<file path="config.mk">
export PLATFORM = asap7
export DESIGN_NAME = ahbl_single_initiator_flat
export DESIGN_NICKNAME = d
export VERILOG_FILES = /design/src/rtl/ahbl_single_initiator_if.sv /design/src/rtl/ahbl_single_initiator.sv /design/src/flat_wrapper.sv
export SDC_FILE = /design/constraint.sdc
export NUM_CORES = 1
export LEC_CHECK = 0
export BUFFER_PORTS_ARGS = -buffer_cell BUFx4_ASAP7_75t_R
export CAP_MARGIN = 20
export CORE_MARGIN = 1
export CORE_UTILIZATION = 53
export CORNER = WC
export CTS_CLUSTER_SIZE = 30
export DETAILED_ROUTE_END_ITERATION = 16
export PLACE_DENSITY = 0.82
export REMOVE_ABC_BUFFERS = 1
export SLEW_MARGIN = 20
export SYNTH_ARGS = -nofsm -noshare
export SYNTH_HDL_FRONTEND = slang
export SYNTH_SLANG_ARGS = --single-unit
</file>
<file path="constraint.sdc">
# times in ps, capacitances in fF
create_clock -name clk_i -period 535 [get_ports clk_i]
set_clock_uncertainty 15 [all_clocks]
set_input_delay 53.5 -clock clk_i [delete_from_list [all_inputs] [get_ports clk_i]]
set_output_delay 53.5 -clock clk_i [all_outputs]
set_load 1 [all_outputs]
</file>
<file path="src/rtl/ahbl_single_initiator_if.sv">
// Command/response stream plus AHB-Lite manager signals for ahbl_single_initiator.
// master = initiator view, slave = requester + bus-slave view (testbench side).
interface ahbl_single_initiator_if #(
  parameter int ADDR_W = 32
);
  logic              cmd_valid_i;
  logic              cmd_ready_o;
  logic              cmd_write_i;
  logic [ADDR_W-1:0] cmd_addr_i;
  logic [2:0]        cmd_size_i;
  logic [31:0]       cmd_wdata_i;
  logic              rsp_valid_o;
  logic              rsp_ready_i;
  logic [31:0]       rsp_rdata_o;
  logic              rsp_err_o;
  logic [ADDR_W-1:0] ahbl_haddr_o;
  logic [1:0]        ahbl_htrans_o;
  logic              ahbl_hwrite_o;
  logic [2:0]        ahbl_hsize_o;
  logic [2:0]        ahbl_hburst_o;
  logic [31:0]       ahbl_hwdata_o;
  logic [31:0]       ahbl_hrdata_i;
  logic              ahbl_hready_i;
  logic              ahbl_hresp_i;

  modport master (
    input  cmd_valid_i, cmd_write_i, cmd_addr_i, cmd_size_i, cmd_wdata_i, rsp_ready_i,
           ahbl_hrdata_i, ahbl_hready_i, ahbl_hresp_i,
    output cmd_ready_o, rsp_valid_o, rsp_rdata_o, rsp_err_o,
           ahbl_haddr_o, ahbl_htrans_o, ahbl_hwrite_o, ahbl_hsize_o, ahbl_hburst_o, ahbl_hwdata_o
  );

  modport slave (
    output cmd_valid_i, cmd_write_i, cmd_addr_i, cmd_size_i, cmd_wdata_i, rsp_ready_i,
           ahbl_hrdata_i, ahbl_hready_i, ahbl_hresp_i,
    input  cmd_ready_o, rsp_valid_o, rsp_rdata_o, rsp_err_o,
           ahbl_haddr_o, ahbl_htrans_o, ahbl_hwrite_o, ahbl_hsize_o, ahbl_hburst_o, ahbl_hwdata_o
  );
endinterface

</file>
<file path="src/rtl/ahbl_single_initiator.sv">
// AHB-Lite single-transfer manager: one valid/ready command becomes one NONSEQ
// SINGLE transfer; read data / error returned on a valid/ready response stream.
module ahbl_single_initiator #(
  parameter int ADDR_W = 32,
  parameter int CNT_W  = 16
) (
  input  logic                  clk_i,
  input  logic                  rst_i,
  ahbl_single_initiator_if.master bus,
  output logic                  busy_o,
  output logic [CNT_W-1:0]      xfer_cnt_o
);

  typedef enum logic [1:0] {S_IDLE, S_ADDR, S_DATA, S_RESP} state_t;

  localparam logic [1:0] HT_IDLE   = 2'b00;
  localparam logic [1:0] HT_NONSEQ = 2'b10;

  state_t      state;
  logic [31:0] wdata_q;
  logic        cmd_bad;

  // Illegal size or address not aligned to the transfer size never reaches the bus.
  always_comb begin
    cmd_bad = (bus.cmd_size_i > 3'b010)
            | ((bus.cmd_size_i == 3'b001) & bus.cmd_addr_i[0])
            | ((bus.cmd_size_i == 3'b010) & (|bus.cmd_addr_i[1:0]));
  end

  assign bus.cmd_ready_o   = (state == S_IDLE) & ~rst_i;
  assign bus.ahbl_hburst_o = 3'b000;
  assign busy_o            = (state != S_IDLE);

  always_ff @(posedge clk_i) begin
    if (rst_i) begin
      state             <= S_IDLE;
      wdata_q           <= '0;
      bus.ahbl_haddr_o  <= '0;
      bus.ahbl_htrans_o <= HT_IDLE;
      bus.ahbl_hwrite_o <= 1'b0;
      bus.ahbl_hsize_o  <= '0;
      bus.ahbl_hwdata_o <= '0;
      bus.rsp_valid_o   <= 1'b0;
      bus.rsp_rdata_o   <= '0;
      bus.rsp_err_o     <= 1'b0;
      xfer_cnt_o        <= '0;
    end else begin
      unique case (state)
        S_IDLE: begin
          if (bus.cmd_valid_i) begin
            if (cmd_bad) begin
              state           <= S_RESP;
              bus.rsp_valid_o <= 1'b1;
              bus.rsp_err_o   <= 1'b1;
              bus.rsp_rdata_o <= '0;
            end else begin
              state             <= S_ADDR;
              bus.ahbl_haddr_o  <= bus.cmd_addr_i;
              bus.ahbl_hwrite_o <= bus.cmd_write_i;
              bus.ahbl_hsize_o  <= bus.cmd_size_i;
              bus.ahbl_htrans_o <= HT_NONSEQ;
              wdata_q           <= bus.cmd_wdata_i;
            end
          end
        end
        S_ADDR: begin
          if (bus.ahbl_hready_i) begin
            state             <= S_DATA;
            bus.ahbl_htrans_o <= HT_IDLE;
            bus.ahbl_hwdata_o <= bus.ahbl_hwrite_o ? wdata_q : '0;
          end
        end
        S_DATA: begin
          // First ERROR cycle (hready low) just waits; the second one completes.
          if (bus.ahbl_hready_i) begin
            state             <= S_RESP;
            bus.ahbl_hwdata_o <= '0;
            bus.rsp_valid_o   <= 1'b1;
            bus.rsp_err_o     <= bus.ahbl_hresp_i;
            bus.rsp_rdata_o   <= (!bus.ahbl_hwrite_o && !bus.ahbl_hresp_i) ? bus.ahbl_hrdata_i : '0;
          end
        end
        S_RESP: begin
          if (bus.rsp_ready_i) begin
            state           <= S_IDLE;
            bus.rsp_valid_o <= 1'b0;
            bus.rsp_err_o   <= 1'b0;
            bus.rsp_rdata_o <= '0;
            xfer_cnt_o      <= xfer_cnt_o + 1'b1;
          end
        end
        default: state <= S_IDLE;
      endcase
    end
  end

endmodule
</file>
<file path="src/flat_wrapper.sv">
// flat-port wrapper written by rule: the top's interface ports become plain ports
module ahbl_single_initiator_flat 
#(
  parameter int ADDR_W = 32,
  parameter int CNT_W  = 16
)
  (clk_i, rst_i, busy_o, xfer_cnt_o, bus_cmd_valid_i, bus_cmd_write_i, bus_cmd_addr_i, bus_cmd_size_i, bus_cmd_wdata_i, bus_rsp_ready_i, bus_ahbl_hrdata_i, bus_ahbl_hready_i, bus_ahbl_hresp_i, bus_cmd_ready_o, bus_rsp_valid_o, bus_rsp_rdata_o, bus_rsp_err_o, bus_ahbl_haddr_o, bus_ahbl_htrans_o, bus_ahbl_hwrite_o, bus_ahbl_hsize_o, bus_ahbl_hburst_o, bus_ahbl_hwdata_o);
  ahbl_single_initiator_if #(.ADDR_W(ADDR_W)) bus_i ();
  input  logic clk_i;
  input  logic rst_i;
  output logic busy_o;
  output logic [CNT_W-1:0] xfer_cnt_o;
  input wire logic [$bits(bus_i.cmd_valid_i)-1:0] bus_cmd_valid_i;
  input wire logic [$bits(bus_i.cmd_write_i)-1:0] bus_cmd_write_i;
  input wire logic [$bits(bus_i.cmd_addr_i)-1:0] bus_cmd_addr_i;
  input wire logic [$bits(bus_i.cmd_size_i)-1:0] bus_cmd_size_i;
  input wire logic [$bits(bus_i.cmd_wdata_i)-1:0] bus_cmd_wdata_i;
  input wire logic [$bits(bus_i.rsp_ready_i)-1:0] bus_rsp_ready_i;
  input wire logic [$bits(bus_i.ahbl_hrdata_i)-1:0] bus_ahbl_hrdata_i;
  input wire logic [$bits(bus_i.ahbl_hready_i)-1:0] bus_ahbl_hready_i;
  input wire logic [$bits(bus_i.ahbl_hresp_i)-1:0] bus_ahbl_hresp_i;
  output wire logic [$bits(bus_i.cmd_ready_o)-1:0] bus_cmd_ready_o;
  output wire logic [$bits(bus_i.rsp_valid_o)-1:0] bus_rsp_valid_o;
  output wire logic [$bits(bus_i.rsp_rdata_o)-1:0] bus_rsp_rdata_o;
  output wire logic [$bits(bus_i.rsp_err_o)-1:0] bus_rsp_err_o;
  output wire logic [$bits(bus_i.ahbl_haddr_o)-1:0] bus_ahbl_haddr_o;
  output wire logic [$bits(bus_i.ahbl_htrans_o)-1:0] bus_ahbl_htrans_o;
  output wire logic [$bits(bus_i.ahbl_hwrite_o)-1:0] bus_ahbl_hwrite_o;
  output wire logic [$bits(bus_i.ahbl_hsize_o)-1:0] bus_ahbl_hsize_o;
  output wire logic [$bits(bus_i.ahbl_hburst_o)-1:0] bus_ahbl_hburst_o;
  output wire logic [$bits(bus_i.ahbl_hwdata_o)-1:0] bus_ahbl_hwdata_o;
  assign bus_i.cmd_valid_i = bus_cmd_valid_i;
  assign bus_i.cmd_write_i = bus_cmd_write_i;
  assign bus_i.cmd_addr_i = bus_cmd_addr_i;
  assign bus_i.cmd_size_i = bus_cmd_size_i;
  assign bus_i.cmd_wdata_i = bus_cmd_wdata_i;
  assign bus_i.rsp_ready_i = bus_rsp_ready_i;
  assign bus_i.ahbl_hrdata_i = bus_ahbl_hrdata_i;
  assign bus_i.ahbl_hready_i = bus_ahbl_hready_i;
  assign bus_i.ahbl_hresp_i = bus_ahbl_hresp_i;
  assign bus_cmd_ready_o = bus_i.cmd_ready_o;
  assign bus_rsp_valid_o = bus_i.rsp_valid_o;
  assign bus_rsp_rdata_o = bus_i.rsp_rdata_o;
  assign bus_rsp_err_o = bus_i.rsp_err_o;
  assign bus_ahbl_haddr_o = bus_i.ahbl_haddr_o;
  assign bus_ahbl_htrans_o = bus_i.ahbl_htrans_o;
  assign bus_ahbl_hwrite_o = bus_i.ahbl_hwrite_o;
  assign bus_ahbl_hsize_o = bus_i.ahbl_hsize_o;
  assign bus_ahbl_hburst_o = bus_i.ahbl_hburst_o;
  assign bus_ahbl_hwdata_o = bus_i.ahbl_hwdata_o;
  ahbl_single_initiator #(.ADDR_W(ADDR_W), .CNT_W(CNT_W)) u_core (.clk_i(clk_i), .rst_i(rst_i), .bus(bus_i), .busy_o(busy_o), .xfer_cnt_o(xfer_cnt_o));
endmodule
</file>
==> results.cfg, run 1 <==
[sta]
setup_tns_ps = 0
layout_setup_ws_ps = 61.83
setup_viol = 0
slew_headroom_pct = 25.13
slew_viol_final = 0
hold_viol = 0
rsz0062_at_grt = no
max_freq_ghz = 2.113
post-route-period-util_pct = 88.44
worst_slew_pin_slew_ps = 239.6
timing.hold.ws_ps = 5.583
fin_crit_ps = 473.2

[finish]
final_nets = 1257
drive_gt1_share_pct = 51.12
final_common_cell = BUFx4
layout.cells.non_filler = 1264
syn2layout_area_growth_pct = 38.14
layout_common_cells = 227 x BUFx4, 202 x BUFx2, 153 x DFFHQNx1
antenna_cells = 0

[logic_synthesis]
ys_async_sr_fraction_pct = 0
synth.distinct_cells = 28
syn_inst = 819
synth.ff_latch_count = 153
yosys.area.top_type = DFFHQNx1
synth_seq_area_share_pct = 44.46
yosys_warnings = 1
syn-cell-area_um2 = 100.4
synth_ff_type = DFFHQNx1
synth_area_leaders = DFFHQNx1 44%, OA211x2 8.4%, NAND2x1 6.7%
avgSynthCellArea_um2 = 0.1225
synth_top_area_share_pct = 44.46

[worst_setup_path]
crit_arrival_ps = 405
critPathRequiredTime_ps = 467
cp-end-kind = output pin
path_max_fanout = 14
reg2reg_depth = 6
critPathLaunchType = register
path_class = reg2out

[die]
die_w_um = 15.76
io_pins = 231
start_util_pct = 54.20
die_area_um2 = 248.4
die_y_um = 15.76
coreArea_um2 = 185.2
rows = 50

[placed_design]
port-buffer-count = 226
gp_congestion = 0.5594
hpwl_um = 1370
dpl_worst_slack_ps = 74.68
placed_cells = 1033

[clock_tree]
clock_path_buffers = 2
cts_buffers = 17
htreeDepth = 4
cts-root-buf = BUFx4
cts_setup_buffers = 0
clock_latency_ps = 124
cts_tree = done
clock_sinks = 153
clk_pin_slew_ps = 24

[global_route]
grt_pass1_vias = 7550
grt_start_max_net_pins = 89
grt_use_total_pct = 10.91
gr-total-overflow = 0
grt_pass1_wl_um = 3535

[hold_path]
holdCritPathClass = in2reg
min_path_cells = 4

[route]
dr.first_iter.drc_count = 273
routed_via_density = 6.335
num_vias = 8008
firstDrtPassIters = 4
drcViolationCount = 0
wl_per_cell_um = 1.843
final_antenna_net_count = 0
drt_wl_total_um = 2329

[power_and_ir_drop]
powerDensity_nw_per_um2 = 4899
p_total_uw = 679.2
max-vdd-ir-drop_v = 0.002683
cellLeakagePower_nw = 2142

[run_status]
status = complete, no violations

[run]
drv_cap = 0
## critical path: stages (launching register included)
cell	delay (ps)
DFFHQNx1	144
AND2x2	68
AND2x2	34
BUFx4	34
## routing by layer
metal | GRT usage (%) | wire length [um] | share of wire (%) | vias to the layer above
M1 | - | - | - | 3212
M2 | 23.02 | 817 | 35 | 4130
M3 | 21.82 | 1150 | 49 | 520
M4 | 4.838 | 244 | 10 | 146
M5 | 3.634 | 117 | 5.0 | 0
M6 | 0 | 0 | 0 | 0
M7 | 0 | 0 | 0 | -
## worst paths after layout
path,startpoint,to,slack (ps)
worst max-delay path,u_core.state[0],bus_cmd_ready_o,62
worst min-delay path,bus_ahbl_hrdata_i[22],u_core.bus.rsp_rdata_o[22],6
worst max register to register,u_core.state[0],u_core.bus.rsp_rdata_o[29],67
worst min register to register,u_core.bus.ahbl_htrans_o[1],u_core.bus.ahbl_htrans_o[1],73
## where the power goes
group	switching (mW)	leakage, nW	internal, mW
registers	0.00717	391	0.281
logic	0.0427	1620	0.0552
clock network	0.114	131	0.177
## logic make-up (layout without fill, tap and decap cells)
family / after synthesis / in the layout / share of synthesized area [%]
xor gates and xnor gates: 7 / 7 / 1.133
buffers and inverters: 255 / 597 / 16.07
AOI/OAI and AO/OA: 150 / 150 / 16.02
DFF: 153 / 153 / 44.46
and+or+nand+nor: 253 / 253 / 22.27
other: 1 / 4 / 0.04359
## cells in the mapped netlist, types with 10 or more instances
cell / number
OR3x1: 43
AO21x1: 35
NOR2x1: 65
OA211x2: 72
NAND2x1: 77
INVx1: 127
BUFx3: 47
OA21x2: 33
OR4x1: 10
BUFx2: 75
AND3x1: 44
DFFHQNx1: 153
## timing repair
item                      CTS  global route
resized for setup           0             0
hold endpoints to repair  102            53
hold buffers              146            53
## state kept, by name, indices dropped and copies added, names as in the netlist
register,cells
u_core.bus.ahbl_htrans_o,1
u_core.xfer_cnt_o,16
u_core.bus.ahbl_hwdata_o,32
u_core.bus.ahbl_haddr_o,32
u_core.bus.rsp_err_o,1
u_core.wdata_q,32
u_core.bus.rsp_rdata_o,32
u_core.bus.ahbl_hwrite_o,1
u_core.state,2
u_core.bus.rsp_valid_o,1
u_core.bus.ahbl_hsize_o,3
## final cells by class
cell class | count | area [um2]
clock buffers | 22 | 5.322
flip-flops and latches | 153 | 44.61
inverters | 127 | 5.584
well taps | 100 | 2.916
multi-input cells | 410 | 39.58
fillers | 786 | 46.54
clock inverters | 10 | 1.618
repair buffers | 438 | 38.81
tie cells | 4 | 0.1750
## per-stage QoR
| stage | cell area (um2) | utilization (%) |
|---|---|---|
| 6_report | 138.6 | 74.87 |
| 4_1_cts | 134.8 | 72.78 |
| 3_5_place_dp | 117.2 | 63.28 |
| 2_1_floorplan | 89.91 | - |
| 5_1_grt | 138.6 | 74.87 |
| 3_3_place_gp | 117.2 | 63.28 |
Note: power is estimated with default switching activity, not from simulation.
==> run 2, diff against run 1 <==
CORE_MARGIN = default   (was 1)
CORE_UTILIZATION = 54   (was 53)
CTS_BUF_LIST = BUFx8_ASAP7_75t_R   (was default)
PLACE_DENSITY = 0.83   (was 0.82)
==> run 2 against run 1 <==
Against the previous run:
- final cell count fell by 16%
- count of clock-buffer cells in the layout fell by 5
- sequential cell count did not move
- clock power fell by 29%
- sequential power barely moved
- first-iteration DRC count fell by 24%
- maximum frequency rose by 2.2%
- utilization fell by 7.9 points
- critical path type is now reg2reg
==> results.cfg, run 2 (synthesis gave the netlist of run 1 again) <==
[route]
num_vias = 6857
drcViolationCount = 0
firstDrtPassIters = 4
wl_per_cell_um = 1.813
dr.first_iter.drc_count = 208
drt_wl_total_um = 1935
final_antenna_net_count = 0
routed_via_density = 6.426

[finish]
layout.cells.non_filler = 1067
antenna_cells = 0
ff_latch_area_um2 = 44.61
drive_gt1_share_pct = 41.16
utilization_pct = 66.98
layout_common_cells = 226 x BUFx4, 153 x DFFHQNx1, 126 x INVx1
multi_input_area_um2 = 39.58
design_area_um2 = 122.6
final_common_cell = BUFx4
syn2layout_area_growth_pct = 22.13
final_nets = 1060
fillers = 928

[sta]
fin_crit_ps = 462.8
setup_tns_ps = 0
slew_headroom_pct = 10.43
max_freq_ghz = 2.161
hold_viol = 0
slew_viol_final = 0
post-route-period-util_pct = 86.51
timing.hold.ws_ps = 6.785
layout_setup_ws_ps = 72.17
setup_viol = 0
worst_slew_pin_slew_ps = 286.6
rsz0062_at_grt = no

[global_route]
gr-usage-m4_pct = 5.909
m3_usage_pct = 17.14
gr-total-overflow = 0
grt_pass1_vias = 6482
grt_pass1_wl_um = 3048
grt_start_max_net_pins = 77
grt_use_total_pct = 9.587
grt-busiest-layer = M2
use_m2_pct = 20.01

[hold_path]
holdCritPathClass = in2reg

[worst_setup_path]
critPathRequiredTime_ps = 589
cp-end-kind = register
critPathLaunchType = register
path_class = reg2reg
path_max_fanout = 34
crit_arrival_ps = 517

[placed_design]
hpwl_um = 1363
gp_congestion = 0.5594
dpl_worst_slack_ps = 76.06
placed_cells = 1032
port-buffer-count = 226
place_area_um2 = 117.1

[power_and_ir_drop]
clockPowerShare_pct = 36.0
cellLeakagePower_nw = 1914
p_comb_share_pct = 13.8
powerDensity_nw_per_um2 = 4681
p_int_uw = 419.4
switching_share_pct = 26.57
max-vdd-ir-drop_v = 0.002170
p_total_uw = 573.7
p_seq_share_pct = 50.2
power_switching_uw = 152.4

[clock_tree]
clock_path_buffers = 2
clock_latency_ps = 91
clock_sinks = 153
clk_pin_slew_ps = 28
cts-root-buf = BUFx8
cts_buffers = 17
cts_setup_buffers = 0
htreeDepth = 4
cts_tree = done

[die]
die_area_um2 = 244.4
coreArea_um2 = 183.0
io_pins = 231
die_y_um = 15.63
die_w_um = 15.63
start_util_pct = 54.84
rows = 50

[run_status]
status = complete, no violations

[run]
drv_cap = 0
## run 2: path summary, 6_finish.rpt
path | endpoint | slack, ps | depth (start not counted) | start
worst min-delay path | u_core.bus.ahbl_haddr_o[31] | 7 | 2 | bus_cmd_addr_i[31]
worst max-delay path | u_core.bus.rsp_rdata_o[25] | 72 | 6 | u_core.state[0]
worst min register to register | u_core.bus.ahbl_htrans_o[1] | 71 | 1 | u_core.bus.ahbl_htrans_o[1]
worst max register to register | u_core.bus.rsp_rdata_o[25] | 72 | 6 | u_core.state[0]
## run 2: what timing repair did
item / 4_1_cts / 5_1_grt
gates resized for setup: 0 / 0
endpoints found under the hold margin: 9 / 0
hold buffers: 1 / 0
## run 2: power groups by stage
| stage | sequential (mW) | combinational, mW | clock (mW) |
|---|---|---|---|
| after floorplan | 0.297 | 0.0468 | 0 |
| after global placement | 0.297 | 0.0777 | 0 |
| after detailed placement | 0.297 | 0.0784 | 0 |
| after CTS | 0.288 | 0.0788 | 0.209 |
| after global routing | 0.288 | 0.0832 | 0.216 |
| final | 0.288 | 0.0793 | 0.206 |
## run 2: cell type report
class	instances	share of cell area [%]
multi-input combinational	410	32.30
tie	4	0.1428
tap	100	2.379
timing repair buffer	241	20.26
sequential	153	36.40
clock inverter	15	1.535
clock buffer	17	2.427
inverter	127	4.556
## run 2: metal layers
metal,vias to the layer above,wire [um]
M5,0,125
M2,3481,713
M7,-,0
M6,0,0
M3,410,853
M1,2817,-
M4,149,242
## run 2: critical path: stages (launching register included)
cell and delay [ps]:
DFFHQNx1 146, NAND2x1 44, OAI21x1 24, AO32x1 49, BUFx3 70, AND3x1 56, AO21x1 26
==> run 3, diff against run 2 <==
ABC_AREA = 1   (was default)
CORE_UTILIZATION = 55   (was 54)
GPL_TIMING_DRIVEN = 0   (was default)
==> run 3 against run 2 <==
Against the previous run:
- clock power about the same
- die area increased by 6.1%
- final cell count is 23% higher
- hold slack improved by 8.2 ps
- combinational power grew to 3.9 times the previous value
- count of clock-buffer cells in the layout is 1 higher
- largest cell class is now multi-input gates
==> results.cfg, run 3 <==
[finish]
design_area_um2 = 145.9
utilization_pct = 75.49
antenna_cells = 0
final_nets = 1307
layout_common_cells = 227 x BUFx4, 162 x INVx1, 151 x DFFHQNx1
fillers = 955
layout.cells.non_filler = 1316
final_common_cell = BUFx4
drive_gt1_share_pct = 38.22
syn2layout_area_growth_pct = 33.36

[logic_synthesis]
synth_commonest_cells = 162 x INVx1, 153 x DFFHQNx1, 106 x OAI21x1
synth_ff_type = DFFHQNx1
synthMostInstantiatedCell = INVx1
ys_async_sr_fraction_pct = 0
yosys_warnings = 1
syn_inst = 907
synth.distinct_cells = 25
yosys.area.top_type = DFFHQNx1
synth_area_leaders = DFFHQNx1 41%, OAI21x1 11%, NOR2x1 6.6%
synth_top_area_share_pct = 40.77
synth.ff_latch_count = 153
synth_seq_area_share_pct = 40.77
avgSynthCellArea_um2 = 0.1207
syn-cell-area_um2 = 109.4

[clock_tree]
cts_buffers = 17
clk_pin_slew_ps = 28
htreeDepth = 4
clock_latency_ps = 91
clock_path_buffers = 2
cts_tree = done
cts-root-buf = BUFx8
clock_sinks = 153

[sta]
slew_viol_final = 0
worst_slew_pin_slew_ps = 211.8
fin_crit_ps = 515.2
slew_headroom_pct = 33.81
timing.hold.ws_ps = 15.01
rsz0062_at_grt = no
setup_viol = 0
max_freq_ghz = 1.941
layout_setup_ws_ps = 19.79
hold_viol = 0
setup_tns_ps = 0
post-route-period-util_pct = 96.30

[power_and_ir_drop]
powerDensity_nw_per_um2 = 5818
max-vdd-ir-drop_v = 0.002653
p_total_uw = 849.1
cellLeakagePower_nw = 2098

[global_route]
grt_use_total_pct = 10.75
grt_pass1_vias = 7900
grt_start_max_net_pins = 41
grt_pass1_wl_um = 3708
gr-total-overflow = 0

[worst_setup_path]
r2r_start = u_core.state[0]
path_common_cell = BUFx4f
cp_cell_sequence = BUFx3, NAND2x2, INVx6, OAI21x1, BUFx4f, BUFx4f, BUFx6f, BUFx4f, AO21x1, AND3x1
cp_slowest_cell = DFFHQNx2
timing.rr.end = u_core.bus.ahbl_hwdata_o[13]
path_max_fanout = 17
cp-end-kind = register
reg2reg_depth = 10
cp_num_buf_inv = 6
crit_arrival_ps = 569
r2r_setup_slack_ps = 20
crit_family = buffers and inverters
cpPeakStageDelay_ps = 96
critPathRequiredTime_ps = 589
path_class = reg2reg
critPathLaunchType = register

[die]
die_w_um = 16.11
rows = 51
die_y_um = 16.11
io_pins = 231
coreArea_um2 = 193.3
die_area_um2 = 259.4
start_util_pct = 56.61

[route]
wl_m3_um = 1049
num_vias = 8046
firstDrtPassIters = 4
drcViolationCount = 0
routed_via_density = 6.114
m4_length_um = 273
wl_m2_um = 830
dr.first_iter.drc_count = 165
drt_wl_total_um = 2248
wl_per_cell_um = 1.708
final_antenna_net_count = 0

[placed_design]
dpl_worst_slack_ps = -145.8
place_area_um2 = 136.1
placed_cells = 1211
port-buffer-count = 226
gp_congestion = 0.5507
hpwl_um = 1647

[run]
drv_cap = 0

[run_status]
status = complete, no violations

[hold_path]
holdCritPathClass = in2reg
min_from = bus_cmd_addr_i[28]
hold-path-endpoint = u_core.bus.ahbl_haddr_o[28]
min_path_cells = 4
## run 3: changes by cell type after synthesis, moves of 35 or more
cell,before,now
OR3x1,43,0
AND2x2,9,78
OA211x2,72,1
BUFx3,47,11
OAI21x1,6,106
INVx1,127,162
AOI21x1,1,41
BUFx2,75,39
## run 3: area by class of cell
cell class              count  area [um2]  share of cell area (%)
repair inverters            1     0.08748                 0.05994
flip-flops and latches    153       44.64                   30.59
clock inverters            14       1.414                  0.9690
repair buffers            333       34.50                   23.64
multi-input cells         527       51.70                   35.42
tie cells                   4      0.1750                  0.1199
well taps                 102       2.974                   2.038
inverters                 164       7.305                   5.005
clock buffers              18       3.149                   2.158
## run 3: logic make-up after synthesis
kind of cell	count (synthesis)	synth area share, %
flops	153	40.77
other cells	1	0.03997
compound gates	195	19.78
buf+inv	226	11.95
simple gates	332	27.46
## run 3: power breakdown
group          switching, mW  total (mW)  internal [mW]
clock network          0.104       0.204         0.0992
registers             0.0161       0.336          0.320
logic                  0.151       0.309          0.157
## run 3: timing repair
item                                    in CTS  in global routing
pin swaps                                    0                  1
hold buffers                                68                  0
hold endpoints to repair                    68                  0
endpoints found under the setup margin      79                 17
gates cloned                                 1                  1
resized for setup                            9                  1
setup buffers                                4                  1
## run 3: metal layers
metal	up-vias	GRT usage [%]	share of wire [%]
M7	-	0	0
M5	2	3.128	4.2
M6	0	0	0
M3	443	20.78	47
M4	119	5.655	12
M2	4108	23.28	37
M1	3374	-	-
## run 3: how the worst max path moves through the flow
stage | depth (start not counted) | startpoint | end
6_report | 10 | u_core.state[0] | u_core.bus.ahbl_hwdata_o[13]
5_1_grt | 10 | u_core.state[0] | u_core.bus.ahbl_hwdata_o[23]
4_1_cts | 11 | u_core.state[1] | u_core.bus.ahbl_haddr_o[12]
3_5_place_dp | 12 | u_core.state[0] | u_core.bus.ahbl_haddr_o[12]
3_3_place_gp | 4 | rst_i | bus_cmd_ready_o
2_1_floorplan | 2 | rst_i | bus_cmd_ready_o
## run 3: worst reg2reg max path: stages, from the launching register on
cell and delay [ps]:
DFFHQNx2 96, BUFx3 52, NAND2x2 39, INVx6 31, OAI21x1 35, BUFx4f 44, BUFx4f 44, BUFx6f 36
BUFx4f 38, AO21x1 29, AND3x1 37
